## src/rtl/systolic_output_collector.sv

```systemverilog
// systolic_output_collector
// De-skews the staggered column outputs of a 4x4 systolic array into whole
// rows and queues them in a 4-entry show-ahead FIFO.
// Optional feature: define COLLECTOR_ROW_SUM_EN to add the row_sum output.
module systolic_output_collector #(
    parameter int WIDTH   = 16,
    parameter int LATENCY = 4
) (
    input  logic                    clk,
    input  logic                    rst,
    input  logic                    start,
    input  logic signed [WIDTH-1:0] in_col [0:3],
    output logic signed [WIDTH-1:0] out_row [0:3],
    output logic                    out_valid,
    input  logic                    out_ready,
    output logic                    busy,
    output logic                    overflow,
    output logic [2:0]              fifo_count
`ifdef COLLECTOR_ROW_SUM_EN
    ,
    output logic signed [WIDTH+1:0] row_sum
`endif
);

    localparam logic [1:0] S_IDLE    = 2'd0;
    localparam logic [1:0] S_WAIT    = 2'd1;
    localparam logic [1:0] S_CAPTURE = 2'd2;

    // LATENCY=1 skips WAIT entirely, so the load value is only used for LATENCY>1
    localparam logic [3:0] WAIT_LOAD = 4'(LATENCY - 1);

    logic [1:0] state_q, state_d;
    logic [3:0] cnt_q, cnt_d;

    // Column j is delayed by 3-j registers; column 3 feeds the row directly
    logic signed [WIDTH-1:0] dl0_q [0:2];
    logic signed [WIDTH-1:0] dl0_d [0:2];
    logic signed [WIDTH-1:0] dl1_q [0:1];
    logic signed [WIDTH-1:0] dl1_d [0:1];
    logic signed [WIDTH-1:0] dl2_q, dl2_d;

    logic signed [WIDTH-1:0] mem_q [0:3][0:3];
    logic signed [WIDTH-1:0] mem_d [0:3][0:3];
    logic [1:0]              wr_ptr_q, wr_ptr_d;
    logic [1:0]              rd_ptr_q, rd_ptr_d;
    logic [2:0]              count_q, count_d;
    logic                    out_valid_q, out_valid_d;
    logic signed [WIDTH-1:0] out_row_q [0:3];
    logic signed [WIDTH-1:0] out_row_d [0:3];
    logic                    overflow_q, overflow_d;

    logic                    push;
    logic                    overflow_clr;
    logic signed [WIDTH-1:0] push_row [0:3];

    // Pass sequencing: wait out the array latency, then capture and align seven beats
    always_comb begin
        state_d      = state_q;
        cnt_d        = cnt_q;
        overflow_clr = 1'b0;
        push         = 1'b0;
        dl0_d        = dl0_q;
        dl1_d        = dl1_q;
        dl2_d        = dl2_q;
        push_row[0]  = dl0_q[2];
        push_row[1]  = dl1_q[1];
        push_row[2]  = dl2_q;
        push_row[3]  = in_col[3];
        case (state_q)
            S_IDLE: begin
                if (start) begin
                    overflow_clr = 1'b1;
                    if (WAIT_LOAD == 4'd0) begin
                        state_d = S_CAPTURE;
                        cnt_d   = '0;
                    end else begin
                        state_d = S_WAIT;
                        cnt_d   = WAIT_LOAD;
                    end
                end
            end
            S_WAIT: begin
                if (cnt_q == 4'd1) begin
                    state_d = S_CAPTURE;
                    cnt_d   = '0;
                end else begin
                    cnt_d = cnt_q - 4'd1;
                end
            end
            S_CAPTURE: begin
                dl0_d[0] = in_col[0];
                dl0_d[1] = dl0_q[0];
                dl0_d[2] = dl0_q[1];
                dl1_d[0] = in_col[1];
                dl1_d[1] = dl1_q[0];
                dl2_d    = in_col[2];
                push     = (cnt_q >= 4'd3);
                if (cnt_q == 4'd6) begin
                    state_d = S_IDLE;
                    cnt_d   = '0;
                end else begin
                    cnt_d = cnt_q + 4'd1;
                end
            end
            default: begin
                state_d = S_IDLE;
                cnt_d   = '0;
            end
        endcase
    end

    logic pop;
    logic full;
    logic do_push;
    logic drop;

    // FIFO bookkeeping; the head register is refreshed from next-state memory so it
    // reflects a same-edge push/pop and holds its last value once the FIFO drains
    always_comb begin
        pop      = out_valid_q && out_ready;
        full     = (count_q == 3'd4);
        do_push  = push && (!full || pop);
        drop     = push && full && !pop;
        mem_d    = mem_q;
        wr_ptr_d = wr_ptr_q;
        rd_ptr_d = rd_ptr_q;
        if (do_push) begin
            for (int unsigned j = 0; j < 4; j++) begin
                mem_d[wr_ptr_q][j] = push_row[j];
            end
            wr_ptr_d = wr_ptr_q + 2'd1;
        end
        if (pop) begin
            rd_ptr_d = rd_ptr_q + 2'd1;
        end
        count_d     = count_q + {2'b00, do_push} - {2'b00, pop};
        out_valid_d = (count_d != 3'd0);
        overflow_d  = overflow_clr ? 1'b0 : (overflow_q | drop);
        out_row_d   = out_row_q;
        if (count_d != 3'd0) begin
            for (int unsigned j = 0; j < 4; j++) begin
                out_row_d[j] = mem_d[rd_ptr_d][j];
            end
        end
    end

    // State, delay line and FIFO registers with synchronous active-low reset
    always_ff @(posedge clk) begin
        if (!rst) begin
            state_q     <= S_IDLE;
            cnt_q       <= '0;
            dl2_q       <= '0;
            wr_ptr_q    <= '0;
            rd_ptr_q    <= '0;
            count_q     <= '0;
            out_valid_q <= 1'b0;
            overflow_q  <= 1'b0;
            for (int unsigned i = 0; i < 3; i++) dl0_q[i] <= '0;
            for (int unsigned i = 0; i < 2; i++) dl1_q[i] <= '0;
            for (int unsigned i = 0; i < 4; i++) begin
                out_row_q[i] <= '0;
                for (int unsigned j = 0; j < 4; j++) mem_q[i][j] <= '0;
            end
        end else begin
            state_q     <= state_d;
            cnt_q       <= cnt_d;
            dl0_q       <= dl0_d;
            dl1_q       <= dl1_d;
            dl2_q       <= dl2_d;
            mem_q       <= mem_d;
            wr_ptr_q    <= wr_ptr_d;
            rd_ptr_q    <= rd_ptr_d;
            count_q     <= count_d;
            out_valid_q <= out_valid_d;
            out_row_q   <= out_row_d;
            overflow_q  <= overflow_d;
        end
    end

    assign out_row    = out_row_q;
    assign out_valid  = out_valid_q;
    assign busy       = (state_q != S_IDLE);
    assign overflow   = overflow_q;
    assign fifo_count = count_q;

`ifdef COLLECTOR_ROW_SUM_EN
    logic signed [WIDTH+1:0] row_sum_q, row_sum_d;

    // Sign-extended sum of the next head row, registered alongside out_row
    always_comb begin
        row_sum_d = '0;
        for (int unsigned j = 0; j < 4; j++) begin
            row_sum_d = row_sum_d + {{2{out_row_d[j][WIDTH-1]}}, out_row_d[j]};
        end
    end

    // Row sum register with synchronous active-low reset
    always_ff @(posedge clk) begin
        if (!rst) begin
            row_sum_q <= '0;
        end else begin
            row_sum_q <= row_sum_d;
        end
    end

    assign row_sum = row_sum_q;
`endif

endmodule

```

## config.mk

```make
export PLATFORM = asap7
export DESIGN_NAME = systolic_output_collector
export DESIGN_NICKNAME = d
export VERILOG_FILES = /design/src/rtl/systolic_output_collector.sv
export SDC_FILE = /design/constraint.sdc
export NUM_CORES = 1
export LEC_CHECK = 0
export BUFFER_PORTS_ARGS = -buffer_cell BUFx2_ASAP7_75t_R
export CAP_MARGIN = 20
export CORE_ASPECT_RATIO = 0.6
export CORE_MARGIN = 1
export CORE_UTILIZATION = 50
export CORNER = BC
export DETAILED_ROUTE_END_ITERATION = 10
export MAX_ROUTING_LAYER = M5
export PLACE_DENSITY = 0.71
export SLEW_MARGIN = 20
export SYNTH_ARGS = -nofsm -noshare
export SYNTH_HDL_FRONTEND = slang
export SYNTH_SLANG_ARGS = --single-unit
```

## constraint.sdc

```tcl
# times in ps, capacitances in fF
create_clock -name clk -period 530 [get_ports clk]
set_input_delay 106 -clock clk [delete_from_list [all_inputs] [get_ports clk]]
set_output_delay 106 -clock clk [all_outputs]
set_load 2 [all_outputs]
```

# Word level (Yosys, flattened, before mapping)
# Index checks and enable logic that the tools add are counted.
[totals]
elab_cells = 96
input_bits = 68
output_inout_bits = 70
ff_bits = 431
[op_classes]
bitwise_logic = 4
reduce_logical = 13
order_cmp = 4
addsub = 6
eq_ne = 8
muxes = 28
[op_table]
columns = ["op", "count"]
rows = [
  ["$bwmux 256", 4],
  ["$demux 64 s2", 4],
  ["$mux 256", 1],
  ["$mux 64", 3],
  ["$bmux 64 s2", 1],
  ["$mux 48", 1],
  ["$mux 32", 1],
  ["$mux 16", 1],
  ["$mux 4", 3],
  ["$pmux 4 s3", 1],
  ["$mux 2", 4],
  ["$ge 3x3->1 const B", 2],
  ["$ne 2x2->1 const B", 3],
  ["$not 2->3", 2],
  ["$pmux 2 s3", 1],
  ["$logic_and 1x1->1", 5],
  ["$add 2x1->2 const B", 2],
  ["$add 4x1->4 const B", 1],
  ["$eq 4x1->1 const B", 1],
  ["$eq 4x3->1 const B", 1],
  ["$ge 4x2->1 const B", 1],
  ["$sub 4x1->4 const B", 1],
  ["$add 3x1->3", 1],
  ["$eq 3x3->1 const B", 1],
  ["other kinds (14)", 17],
]

# Logic depth before layout (Yosys ltp)
# Gate-level depths: netlist of run 1.
[logic_depth]
ltp_word = 13
ltp_mapped = 17
mapped_depth_nobuf = 13

# Least setup slack after synthesis of run 1
# OpenSTA, ideal clock, no wires.
[synth_timing]
path_kind = "input to register"
start = "in out_ready"
end = "reg out_row_q, in the netlist out_row[53]"
path_buffers = 4
slack_ps = 94.2
t_arrival_ps = 420.8
stages = 16
t_required_ps = 514.9
setup_time_ps = 15.1
cell_sequence = "INVx1 -> OA211x2 -> BUFx2 -> OR3x1 -> AND2x2 -> NOR2x1 -> FAx1 -> XNOR2x2 -> XNOR2x2 -> OR3x1 -> OR3x1 -> BUFx2 -> NAND2x1 -> BUFx2 -> BUFx3 -> AO22x2"
[synth_between]
elab_chain_cells = 7
elab_cells_between_ends = 12
classes_between = "2 x add/sub; 5 x mux; 1 x bitwise; 4 x reduce/logical"
[synth_rtl]
columns = ["item", "line_no", "text"]
rows = [
  ["start: declaration", "15", "input logic out_ready,"],
  ["$logic_and 1x1->1 (*)", "120", "pop = out_valid_q && out_ready;"],
  ["parallel branches: the longest is 6 deep, another holds $add 3x1->3", "-", ""],
  ["end signal: assignment", "175", "out_row_q <= out_row_d;"],
  ["end: declaration", "48", "logic signed [WIDTH-1:0] out_row_q [0:3];"],
]
# Mark *: on every way between the ends. The select of a mux whose other input is x is not followed.
# A chain may end at the register's enable or synchronous reset.

# Final worst setup path of run 1
[layout_timing]
start = "reg cnt_q[1]"
end = "reg out_row_q, in the netlist out_row[53]"
[layout_between]
elab_chain_cells = 7
elab_cells_between_ends = 10
classes_between = "2 x add/sub; 1 x order compare; 5 x mux; 2 x reduce/logical"
[layout_rtl]
columns = ["item", "line_no", "text"]
rows = [
  ["start: declaration", "33", "logic [3:0] cnt_q, cnt_d;"],
  ["start signal: assignment", "166", "cnt_q <= cnt_d;"],
  ["$ge 4x2->1 (*)", "97", "push = (cnt_q >= 4'd3);"],
  ["$mux 1 (*)", "69", "case (state_q)"],
  ["$logic_and 1x1->1 (*)", "122", "do_push = push && (!full || pop);"],
  ["parallel branches: the longest is 4 deep, another holds $add 3x1->3", "-", ""],
]
# Marked as above.

==> results of run 1 <==
## power by group
part / internal [W] / switching (W) / total (W)
registers: 0.00130 / 0.0000237 / 0.00132
logic: 0.000292 / 0.000506 / 0.000798
clock network: 0.000470 / 0.000443 / 0.000912
total: 0.00206 / 0.000972 / 0.00303
## routing by layer
layer  part of all wire  global-route usage  vias to the layer above
M5                0.021              0.0138                        0
M2                 0.41               0.285                    11400
M1                    -                   -                     7731
M6                    0                   -                        0
M4                 0.11              0.0197                      161
M7                    0                   -                        -
M3                 0.45               0.198                     1601
## state kept, by name, indices dropped and copies added (netlist names)
name / flops
cnt_q: 4
dl0_q: 48
dl1_q: 32
dl2_q: 16
fifo_count: 3
mem_q: 256
out_row: 64
out_valid: 1
overflow: 1
rd_ptr_q: 2
state_q: 2
wr_ptr_q: 2
## cell type report
cell class,count,share of cell area
inverter,168,0.0244
clock inverter,6,0.00366
clock buffer,32,0.0286
multi-input combinational,1296,0.466
sequential,431,0.415
tap,171,0.0165
timing repair buffer,171,0.0456
## worst paths after layout
| path | from | to | slack, ps | depth (start not counted) |
|---|---|---|---|---|
| worst max-delay path | cnt_q[1] | out_row[53] | 100 | 14 |
| worst min-delay path | mem_q[203] | mem_q[203] | 43 | 2 |
| worst max register to register | cnt_q[1] | out_row[53] | 100 | 14 |
| worst min register to register | mem_q[203] | mem_q[203] | 43 | 2 |
## cell families (layout without fill, tap and decap cells)
logic type,count (synthesis),after routing,share of synthesized area
DFF,431,431,0.431
xor gates and xnor gates,4,4,0.00220
AOI/OAI and AO/OA,876,876,0.352
buffers and inverters,398,377,0.0853
and+or+nand+nor,415,415,0.129
adders and majority gates,1,1,0.000700
## cell usage after synthesis
cell type | count | share of area
OR3x2 | 1 | 0.00035
BUFx3 | 40 | 0.012
NOR2x1 | 6 | 0.0018
AOI22x1 | 1 | 0.00050
INVx1 | 167 | 0.025
BUFx6f | 1 | 0.00050
AO221x1 | 4 | 0.0020
NAND2x1 | 86 | 0.026
BUFx4f | 2 | 0.00080
OR3x1 | 125 | 0.037
OR5x1 | 4 | 0.0016
AND3x2 | 1 | 0.00035
INVx3 | 1 | 0.00025
OR4x1 | 47 | 0.016
OR2x6 | 1 | 0.00060
AO31x2 | 1 | 0.00080
AO33x2 | 19 | 0.0095
OA211x2 | 510 | 0.20
AO32x1 | 2 | 0.00080
FAx1 | 1 | 0.00070
BUFx2 | 187 | 0.047
OA21x2 | 7 | 0.0024
AND2x2 | 67 | 0.020
OAI21x1 | 227 | 0.091
AOI21x1 | 2 | 0.00080
XNOR2x2 | 4 | 0.0022
NOR3x1 | 2 | 0.0011
DFFHQNx1 | 431 | 0.43
AND4x1 | 5 | 0.0017
AO21x1 | 53 | 0.016
AO22x2 | 45 | 0.022
AO22x1 | 5 | 0.0022
AND3x1 | 63 | 0.019
AND2x4 | 1 | 0.00050
OR2x2 | 6 | 0.0018
## worst min-delay path, stage by stage, from the launching register on
cell	delay [ps]
DFFHQNx1	37
OAI21x1	7
AND3x1	12
## per-stage QoR
step | cell area (sq um) | setup WS [ps] | total power, W
after floorplan | 292 | 94.2 | 0.00208
after global placement | 293 | 77.9 | 0.00215
after detailed placement | 293 | 74.5 | 0.00216
after CTS | 303 | 101 | 0.00304
after global routing | 303 | 85.9 | 0.00310
final | 303 | 99.5 | 0.00303
==> run_results.csv, run 1 <==
group,metric,value,unit
layout,utilization,0.530,
drt,first_iter_violations,841,
timing,finalMaxSlewViolations,0,
setup_path,crit_type,"reg -> reg",
yosys,syn_nets,2194,
timing,hold_slack,43.3,ps
drt,wl_per_cell,2.78,microns
power,p_leak,219,nW
clock_network,root_buffer,"BUFx8",
global_route,grt_usage,0.138,
clock_network,cts_tree,"built",
global_route,grt_pass1_wl,9680,microns
drt,wl_m4,721,microns
clock_network,ctsLongestPathBuffers,3,
setup_path,critPathTopFamily,"simple AND/OR/NAND/NOR gates",
drt,m3_length,2860,microns
layout,layout_commonest_cell,"OA211x2",
worst_hold_path,min-delay-path-class,"reg -> reg",
drt,vias,20900,
die,dieArea,687,sq um
drt,drt_pass1_iterations,5,
clock_network,cts_buffers,21,
timing,tns,0,ps
timing,layout_min_cycle_time,430,ps
clock_network,holdBufCountCts,0,
timing,rsz0062_at_grt,"no",
die,io_pins,138,
clock_network,clk_pin_slew_worst_paths,16,ps
setup_path,critical_path_required,599,ps
layout,n_antenna_cell,0,
global_route,grt_max_degree,118,
clock_network,clk_latency,73,ps
drt,route.final.wire_length,6330,microns
layout,layout.cells.non_filler,2275,
setup_path,critPathSlowestCell,"DFFHQNx1",
drt,drc,0,
drt,wl_m2,2620,microns
place,place_congestion,0.592,
yosys,syn_inst,2125,
setup_path,end_kind,"flop",
timing,timing.fmax,2.32,GHz
yosys,syn_area_per_cell,0.137,sq um
layout,num-fill-cells,2799,
power,power.density,10000,nW/um^2
timing,slew_headroom,0.170,
yosys,synthesis.area,292,sq um
setup_path,path_buf_inv,2,
yosys,ys_seq_elements,431,
run_status,status,"completed",
yosys,synth_cell_type_count,35,
die,core,571,sq um
layout,fin_nets,2158,
layout,drive_above_1_share,0.417,
timing,final_hold_viol_count,0,
setup_path,path_cells,"OA211x2 -> OR3x2 -> AND2x4 -> INVx3 -> AND2x2 -> NOR2x1 -> FAx1 -> XNOR2x2 -> XNOR2x2 -> OR3x1 -> OR3x1 -> AND3x2 -> BUFx3 -> AO22x2",
timing,tightest_slew,265,ps
die,fp.dieW,33.2,microns
yosys,yosysWarningCount,1,
layout,multi_input_area,141,sq um
global_route,grt_pass1_vias,18100,
flow_run,drv_cap,0,
drt,ant_nets,0,
layout,seqCellArea,126,sq um
timing,fin_skew,8.65,ps
die,num_rows,68,
clock_network,post_cts_resized,0,
place,port_buffers,137,
clock_network,cts_setup_buffers,0,
timing,fin_crit_sh,0.812,
layout,synthToLayoutAreaGrowth,3.83,%
layout,layout_common_cells,"OA211x2 (510), DFFHQNx1 (431), OAI21x1 (227), INVx1 (167), BUFx2 (137)",
setup_path,slowest_delay,59,ps
place,dpl.cell_count,2237,
setup_path,cp_max_fo,27,
die,start_util,0.511,
die,die_h,20.7,microns
setup_path,critPathLaunchType,"flop",
power,peakVddDrop,4770,uV
place,hpwl,3620,microns
clock_network,htreeDepth,1,
setup_path,worstPathArrival,499,ps
global_route,grt_overflow_total,0,
timing,setup_viol,0,
yosys,seq_area_frac_synth,0.431,
clock_network,numClockSinks,431,
drt,via_per_inst,9.17,
No activity file was read; power rests on OpenSTA's default activity.
==> inputs of run 2 (changes only) <==
Settings changed: ABC_AREA from default to 1, PLACE_DENSITY 0.71 to 0.7.
Clock period 530 ps to 400 ps, I/O delays scaled along.
==> run 2 against run 1 <==
Effect of this change:
- total power grew 85%
- global-route usage grew 1.1 points
- clock skew shrank 0.63 ps
- sequential power grew 49%
- clock power grew 30%
- via count grew 8.7%
- synthesized cell count grew 17%
- combinational power grew to 3.1 times the previous value
- largest cell class unchanged
==> run_results.csv, run 2 <==
group,metric,value,unit
layout,drive_above_1_share,0.218,
yosys,yosysWarningCount,1,
yosys,synth.area.top_cells,"DFFHQNx1 (38%), AOI21x1 (16%), OAI21x1 (9.1%)",
timing,tns,0,ps
yosys,seq_area_frac_synth,0.377,
place,place_area,341,sq um
setup_path,critical_path_required,458,ps
place,hpwl,4670,microns
setup_path,critPathSlowestCell,"DFFHQNx1",
die,io_pins,138,
setup_path,reg2reg_to,"out_row[34]",
global_route,grt_overflow_total,0,
setup_path,path_buf_inv,4,
place,place_ws,8.56,ps
yosys,synth_ff_type,"DFFHQNx1",
drt,ant_nets,0,
global_route,grt_pass1_wl,11500,microns
drt,wl_per_cell,2.75,microns
global_route,grt_usage,0.148,
yosys,syn_inst,2483,
timing,setup_ws,24.6,ps
die,num_rows,73,
worst_hold_path,min-delay-path-class,"in -> reg",
timing,finalMaxSlewViolations,0,
run_status,status,"completed",
clock_network,clk_pin_slew_worst_paths,19,ps
timing,fin_crit_sh,0.939,
flow_run,drv_cap,0,
setup_path,critPathTopFamily,"compound AO/OA/AOI/OAI gates",
timing,layout_min_cycle_time,375,ps
clock_network,holdBufCountCts,0,
yosys,yosysTopAreaCell,"DFFHQNx1",
die,die_h,22.0,microns
layout,n_antenna_cell,0,
yosys,synth_cell_type_count,28,
drt,drc,0,
clock_network,cts_setup_buffers,0,
timing,setup_viol,0,
worst_hold_path,min_delay_path_depth,3,
drt,vias,22700,
setup_path,path_cells,"NOR2x1 -> INVx1 -> AOI21x1 -> NOR2x2 -> INVx3 -> AOI21x1 -> FAx1 -> XOR2x2 -> XOR2x2 -> NAND2x1 -> AOI21x1 -> BUFx6f -> BUFx6f -> AOI21x1 -> AOI21x1",
layout,layout_commonest_cell,"AOI21x1",
timing,timing.fmax,2.66,GHz
clock_network,numClockSinks,431,
yosys,async_flop_share,0,
clock_network,cts_tree,"built",
setup_path,r2r_cells,15,
setup_path,worstReg2RegStart,"cnt_q[0]",
layout,fin_nets,2564,
die,dieArea,777,sq um
yosys,synth_common_cells,"AOI21x1 (454), DFFHQNx1 (431), OAI21x1 (261), INVx1 (203), OA21x2 (200)",
place,port_buffers,137,
yosys,synthesis.area,333,sq um
global_route,grt_max_degree,102,
setup_path,end_kind,"flop",
layout,largest_reg_flops,256,
drt,first_iter_violations,420,
power,p_leak,207,nW
layout,layout_common_cells,"AOI21x1 (454), DFFHQNx1 (431), OAI21x1 (261), OA21x2 (200), INVx1 (199)",
drt,via_per_inst,8.43,
yosys,yosysMostFrequentCell,"AOI21x1",
timing,tightest_slew,234,ps
yosys,syn_area_per_cell,0.134,sq um
timing,fin_skew,8.02,ps
worst_hold_path,min-delay-start,"in_col[58]",
clock_network,htreeDepth,1,
die,fp.dieW,35.3,microns
place,place_congestion,0.598,
yosys,synth_top_area_share,0.377,
setup_path,slowest_delay,53,ps
global_route,grt_pass1_vias,20800,
yosys,ys_seq_elements,431,
clock_network,clk_latency,71,ps
layout,largest-register,"mem_q",
setup_path,rrSetupSlack,25,ps
timing,rsz0062_at_grt,"no",
setup_path,crit_type,"reg -> reg",
clock_network,cts_buffers,21,
drt,route.final.wire_length,7390,microns
power,power.density,16000,nW/um^2
setup_path,cp_common_cell,"AOI21x1",
die,core,656,sq um
setup_path,cp_num_cells,15,
setup_path,cp_max_fo,15,
worst_hold_path,hold_path_end,"dl0_q[42]",
timing,slew_headroom,0.270,
clock_network,root_buffer,"BUFx8",
setup_path,critPathLaunchType,"flop",
layout,finalInstanceArea,350,sq um
setup_path,worstPathArrival,433,ps
die,start_util,0.509,
timing,final_hold_viol_count,0,
layout,synthToLayoutAreaGrowth,5.09,%
yosys,syn_nets,2552,
clock_network,ctsLongestPathBuffers,3,
drt,drt_pass1_iterations,4,
power,peakVddDrop,7580,uV
clock_network,post_cts_resized,0,
## run 2: how the worst max path moves through the flow
stage	endpoint	startpoint
5_1_grt	out_row[36]	cnt_q[0]
6_report	out_row[34]	cnt_q[0]
3_5_place_dp	out_row[36]	out_ready
4_1_cts	out_row[29]	cnt_q[0]
3_3_place_gp	out_row[34]	out_ready
2_1_floorplan	out_row[49]	out_ready
## run 2: worst register-to-register path, stage delays in order, from the launching register on
cell	delay (ps)
DFFHQNx1	53
NOR2x1	22
INVx1	17
AOI21x1	29
NOR2x2	22
INVx3	13
AOI21x1	16
FAx1	24
XOR2x2	31
XOR2x2	27
NAND2x1	11
AOI21x1	17
BUFx6f	23
BUFx6f	32
AOI21x1	16
AOI21x1	10
## run 2: power by group
part	internal (W)	total (W)	leakage [nW]	switching [W]
clock network	0.000613	0.00119	8.76	0.000573
registers	0.00190	0.00197	70.8	0.0000715
logic	0.000885	0.00245	128	0.00156
## run 2: through the flow
stage / power (W) / hold slack [ps] / instances / util
3_3_place_gp: 0.00443 / 45.3 / 2653 / 0.520
3_5_place_dp: 0.00446 / 45.6 / 2653 / 0.520
2_1_floorplan: 0.00399 / 44.6 / 2483 / -
4_1_cts: 0.00560 / 27.9 / 2689 / 0.533
6_report: 0.00561 / 31.4 / 2691 / 0.534
5_1_grt: 0.00577 / 27.5 / 2691 / 0.534
## run 2: cell families after synthesis
kind of cell | count (synthesis) | share of synthesized area
AO/OA/AOI/OAI | 1052 | 0.348
AND/OR/NAND/NOR | 561 | 0.194
buffers and inverters | 434 | 0.0790
flip-flops | 431 | 0.377
XOR/XNOR | 4 | 0.00192
adder cells (fa/ha/maj) | 1 | 0.000612
## run 2: area by class of cell
type | instances | area, sq um
clock buffer | 33 | 8.68
timing repair buffer | 217 | 19.5
clock inverter | 3 | 0.277
sequential | 431 | 126
fill | 3190 | 305
inverter | 206 | 9.17
multi-input combinational | 1618 | 182
tap | 183 | 5.34
## run 2: layer usage
metal,vias up,track usage,wire [microns]
M1,8441,-,-
M2,12900,0.299,3130
M3,1215,0.220,3440
M4,154,0.0239,700
M5,0,0.0108,121
M6,0,-,0
M7,-,-,0
==> inputs of run 3 (changes only) <==
Settings changed: REMOVE_ABC_BUFFERS from default to 1.
Clock period 400 ps to 450 ps, I/O delays scaled along.
==> run 3 against run 2 <==
Effect of this change:
- via count shrank 1.2%
- wire length shrank 2.1%
- clock power shrank 14%
- design area shrank 0.28%
- count of clock-buffer cells in the layout shrank 1
- sequential cell count is the same
- first-iteration DRC count shrank 26%
- global-route usage shrank 0.35 points
- worst setup slack gained 57 ps
==> run_results.csv, run 3 (same netlist as run 2, synthesis figures left out) <==
group,metric,value,unit
run_status,status,"completed",
global_route,grt_max_degree,99,
clock_network,cts_tree,"built",
clock_network,root_buffer,"BUFx8",
clock_network,ctsLongestPathBuffers,3,
setup_path,worstPathArrival,425,ps
clock_network,post_cts_resized,0,
timing,timing.fmax,2.71,GHz
flow_run,drv_cap,0,
layout,synthToLayoutAreaGrowth,4.80,%
clock_network,cts_buffers,21,
setup_path,cp_max_fo,65,
power,swShare,0.396,
die,start_util,0.509,
timing,setup_viol,0,
drt,via_per_inst,8.38,
setup_path,crit_type,"reg -> reg",
layout,fin_nets,2544,
clock_network,clk_latency,70,ps
drt,route.final.wire_length,7240,microns
drt,first_iter_violations,312,
timing,fin_skew,7.23,ps
global_route,grt_pass1_wl,11300,microns
timing,final_hold_viol_count,0,
timing,finalMaxSlewViolations,0,
timing,setup_ws,81.5,ps
timing,slew_headroom,0.350,
setup_path,worstReg2RegStart,"cnt_q[0]",
power,p_sw,0.00194,W
power,p_seq_frac,0.358,
setup_path,reg2reg_to,"out_row[8]",
layout,n_antenna_cell,0,
power,p_leak,206,nW
drt,ant_nets,0,
timing,rsz0062_at_grt,"no",
worst_hold_path,min-delay-path-class,"in -> reg",
power,pwr-share-comb,0.432,
place,place_ws,52.3,ps
layout,layout_commonest_cell,"AOI21x1",
power,clkPwrFrac,0.209,
setup_path,cp-endpoint,"out_row[8]",
place,port_buffers,137,
setup_path,critical_path_required,507,ps
layout,largest_reg_flops,256,
drt,vias,22400,
layout,layout_common_cells,"AOI21x1 (454), DFFHQNx1 (431), OAI21x1 (261), OA21x2 (200), INVx1 (199)",
die,io_pins,138,
clock_network,clk_pin_slew_worst_paths,17,ps
die,fp.dieW,35.3,microns
layout,drive_above_1_share,0.212,
global_route,grt_usage,0.145,
timing,tightest_slew,208,ps
setup_path,end_kind,"flop",
setup_path,r2r_cells,14,
drt,wl_m2,2990,microns
drt,wl_m4,585,microns
die,num_rows,73,
setup_path,critPathLaunchType,"flop",
clock_network,holdBufCountCts,0,
place,hpwl,4250,microns
clock_network,htreeDepth,1,
place,place_congestion,0.580,
drt,wl_per_cell,2.71,microns
power,p_int,0.00295,W
timing,hold_slack,41.7,ps
setup_path,rrSetupSlack,81,ps
power,peakVddDrop,10900,uV
die,die_h,22.0,microns
worst_hold_path,min-delay-start,"in_col[37]",
layout,largest-register,"mem_q",
global_route,grt_overflow_total,0,
drt,drt_pass1_iterations,4,
drt,m3_length,3540,microns
timing,fin_crit_sh,0.819,
setup_path,startpoint,"cnt_q[0]",
clock_network,numClockSinks,431,
layout,num-fill-cells,3250,
die,dieArea,777,sq um
timing,layout_min_cycle_time,369,ps
drt,drc,0,
clock_network,cts_setup_buffers,0,
die,core,656,sq um
power,power.density,14000,nW/um^2
global_route,grt_pass1_vias,20900,
run 3: changes by cell type in the layout (fill, tap and decap cells not counted), sizes merged:
cell	before	now
BUF	250	229
INV	209	211
run 3: area by class of cell:
cell class                      count  area, sq um  area share
Multi-Input combinational cell   1618          182       0.520
Sequential cell                   431          126       0.360
Timing Repair Buffer              197         18.9      0.0540
Inverter                          206         9.17      0.0262
Clock buffer                       32         8.24      0.0236
Tap cell                          183         5.34      0.0153
Clock inverter                      5        0.365     0.00104
run 3: power by group through the flow:
stage	Combinational [W]	Sequential [W]	Clock, W
final	0.00211	0.00175	0.00102
after CTS	0.00210	0.00176	0.00103
after floorplan	0.00227	0.00180	0
after detailed placement	0.00210	0.00181	0
after global routing	0.00220	0.00176	0.00107
after global placement	0.00207	0.00180	0
run 3: through the flow:
step	total power (W)	util	TNS [ps]	cell area, sq um	std cells
3_5_place_dp	0.00390	0.519	0	340	2634
4_1_cts	0.00488	0.532	0	349	2671
6_report	0.00489	0.533	0	349	2672
5_1_grt	0.00503	0.533	0	349	2672
2_1_floorplan	0.00407	-	-238507	316	2255
3_3_place_gp	0.00387	0.518	0	340	2632
run 3: how the worst min path moves through the flow:
stage | to | slack, ps | depth (start not counted)
detailed placement | mem_q[11] | 46 | 2
floorplan | mem_q[0] | 45 | 2
CTS | dl0_q[42] | 38 | 3
global route | dl1_q[21] | 38 | 3
global placement | mem_q[49] | 45 | 2
finish | dl1_q[21] | 42 | 3
run 3: per-layer routing:
metal	global-route usage	vias to the layer above	part of all wire
M1	-	8402	-
M2	0.281	12700	0.41
M3	0.230	1183	0.49
M4	0.0157	130	0.081
M5	0.0114	0	0.017
M6	-	0	0
M7	-	-	0
run 3: critical path: stages (launching register included):
cell      delay [ps]
DFFHQNx1          52
NOR2x1            21
INVx1             17
AOI21x1           28
NOR2x2            20
INVx3             12
AOI21x1           16
FAx1              24
XOR2x2            31
XOR2x2            26
NAND2x1           10
AOI21x1           17
BUFx24            29
AOI21x1           16
AOI21x1           11
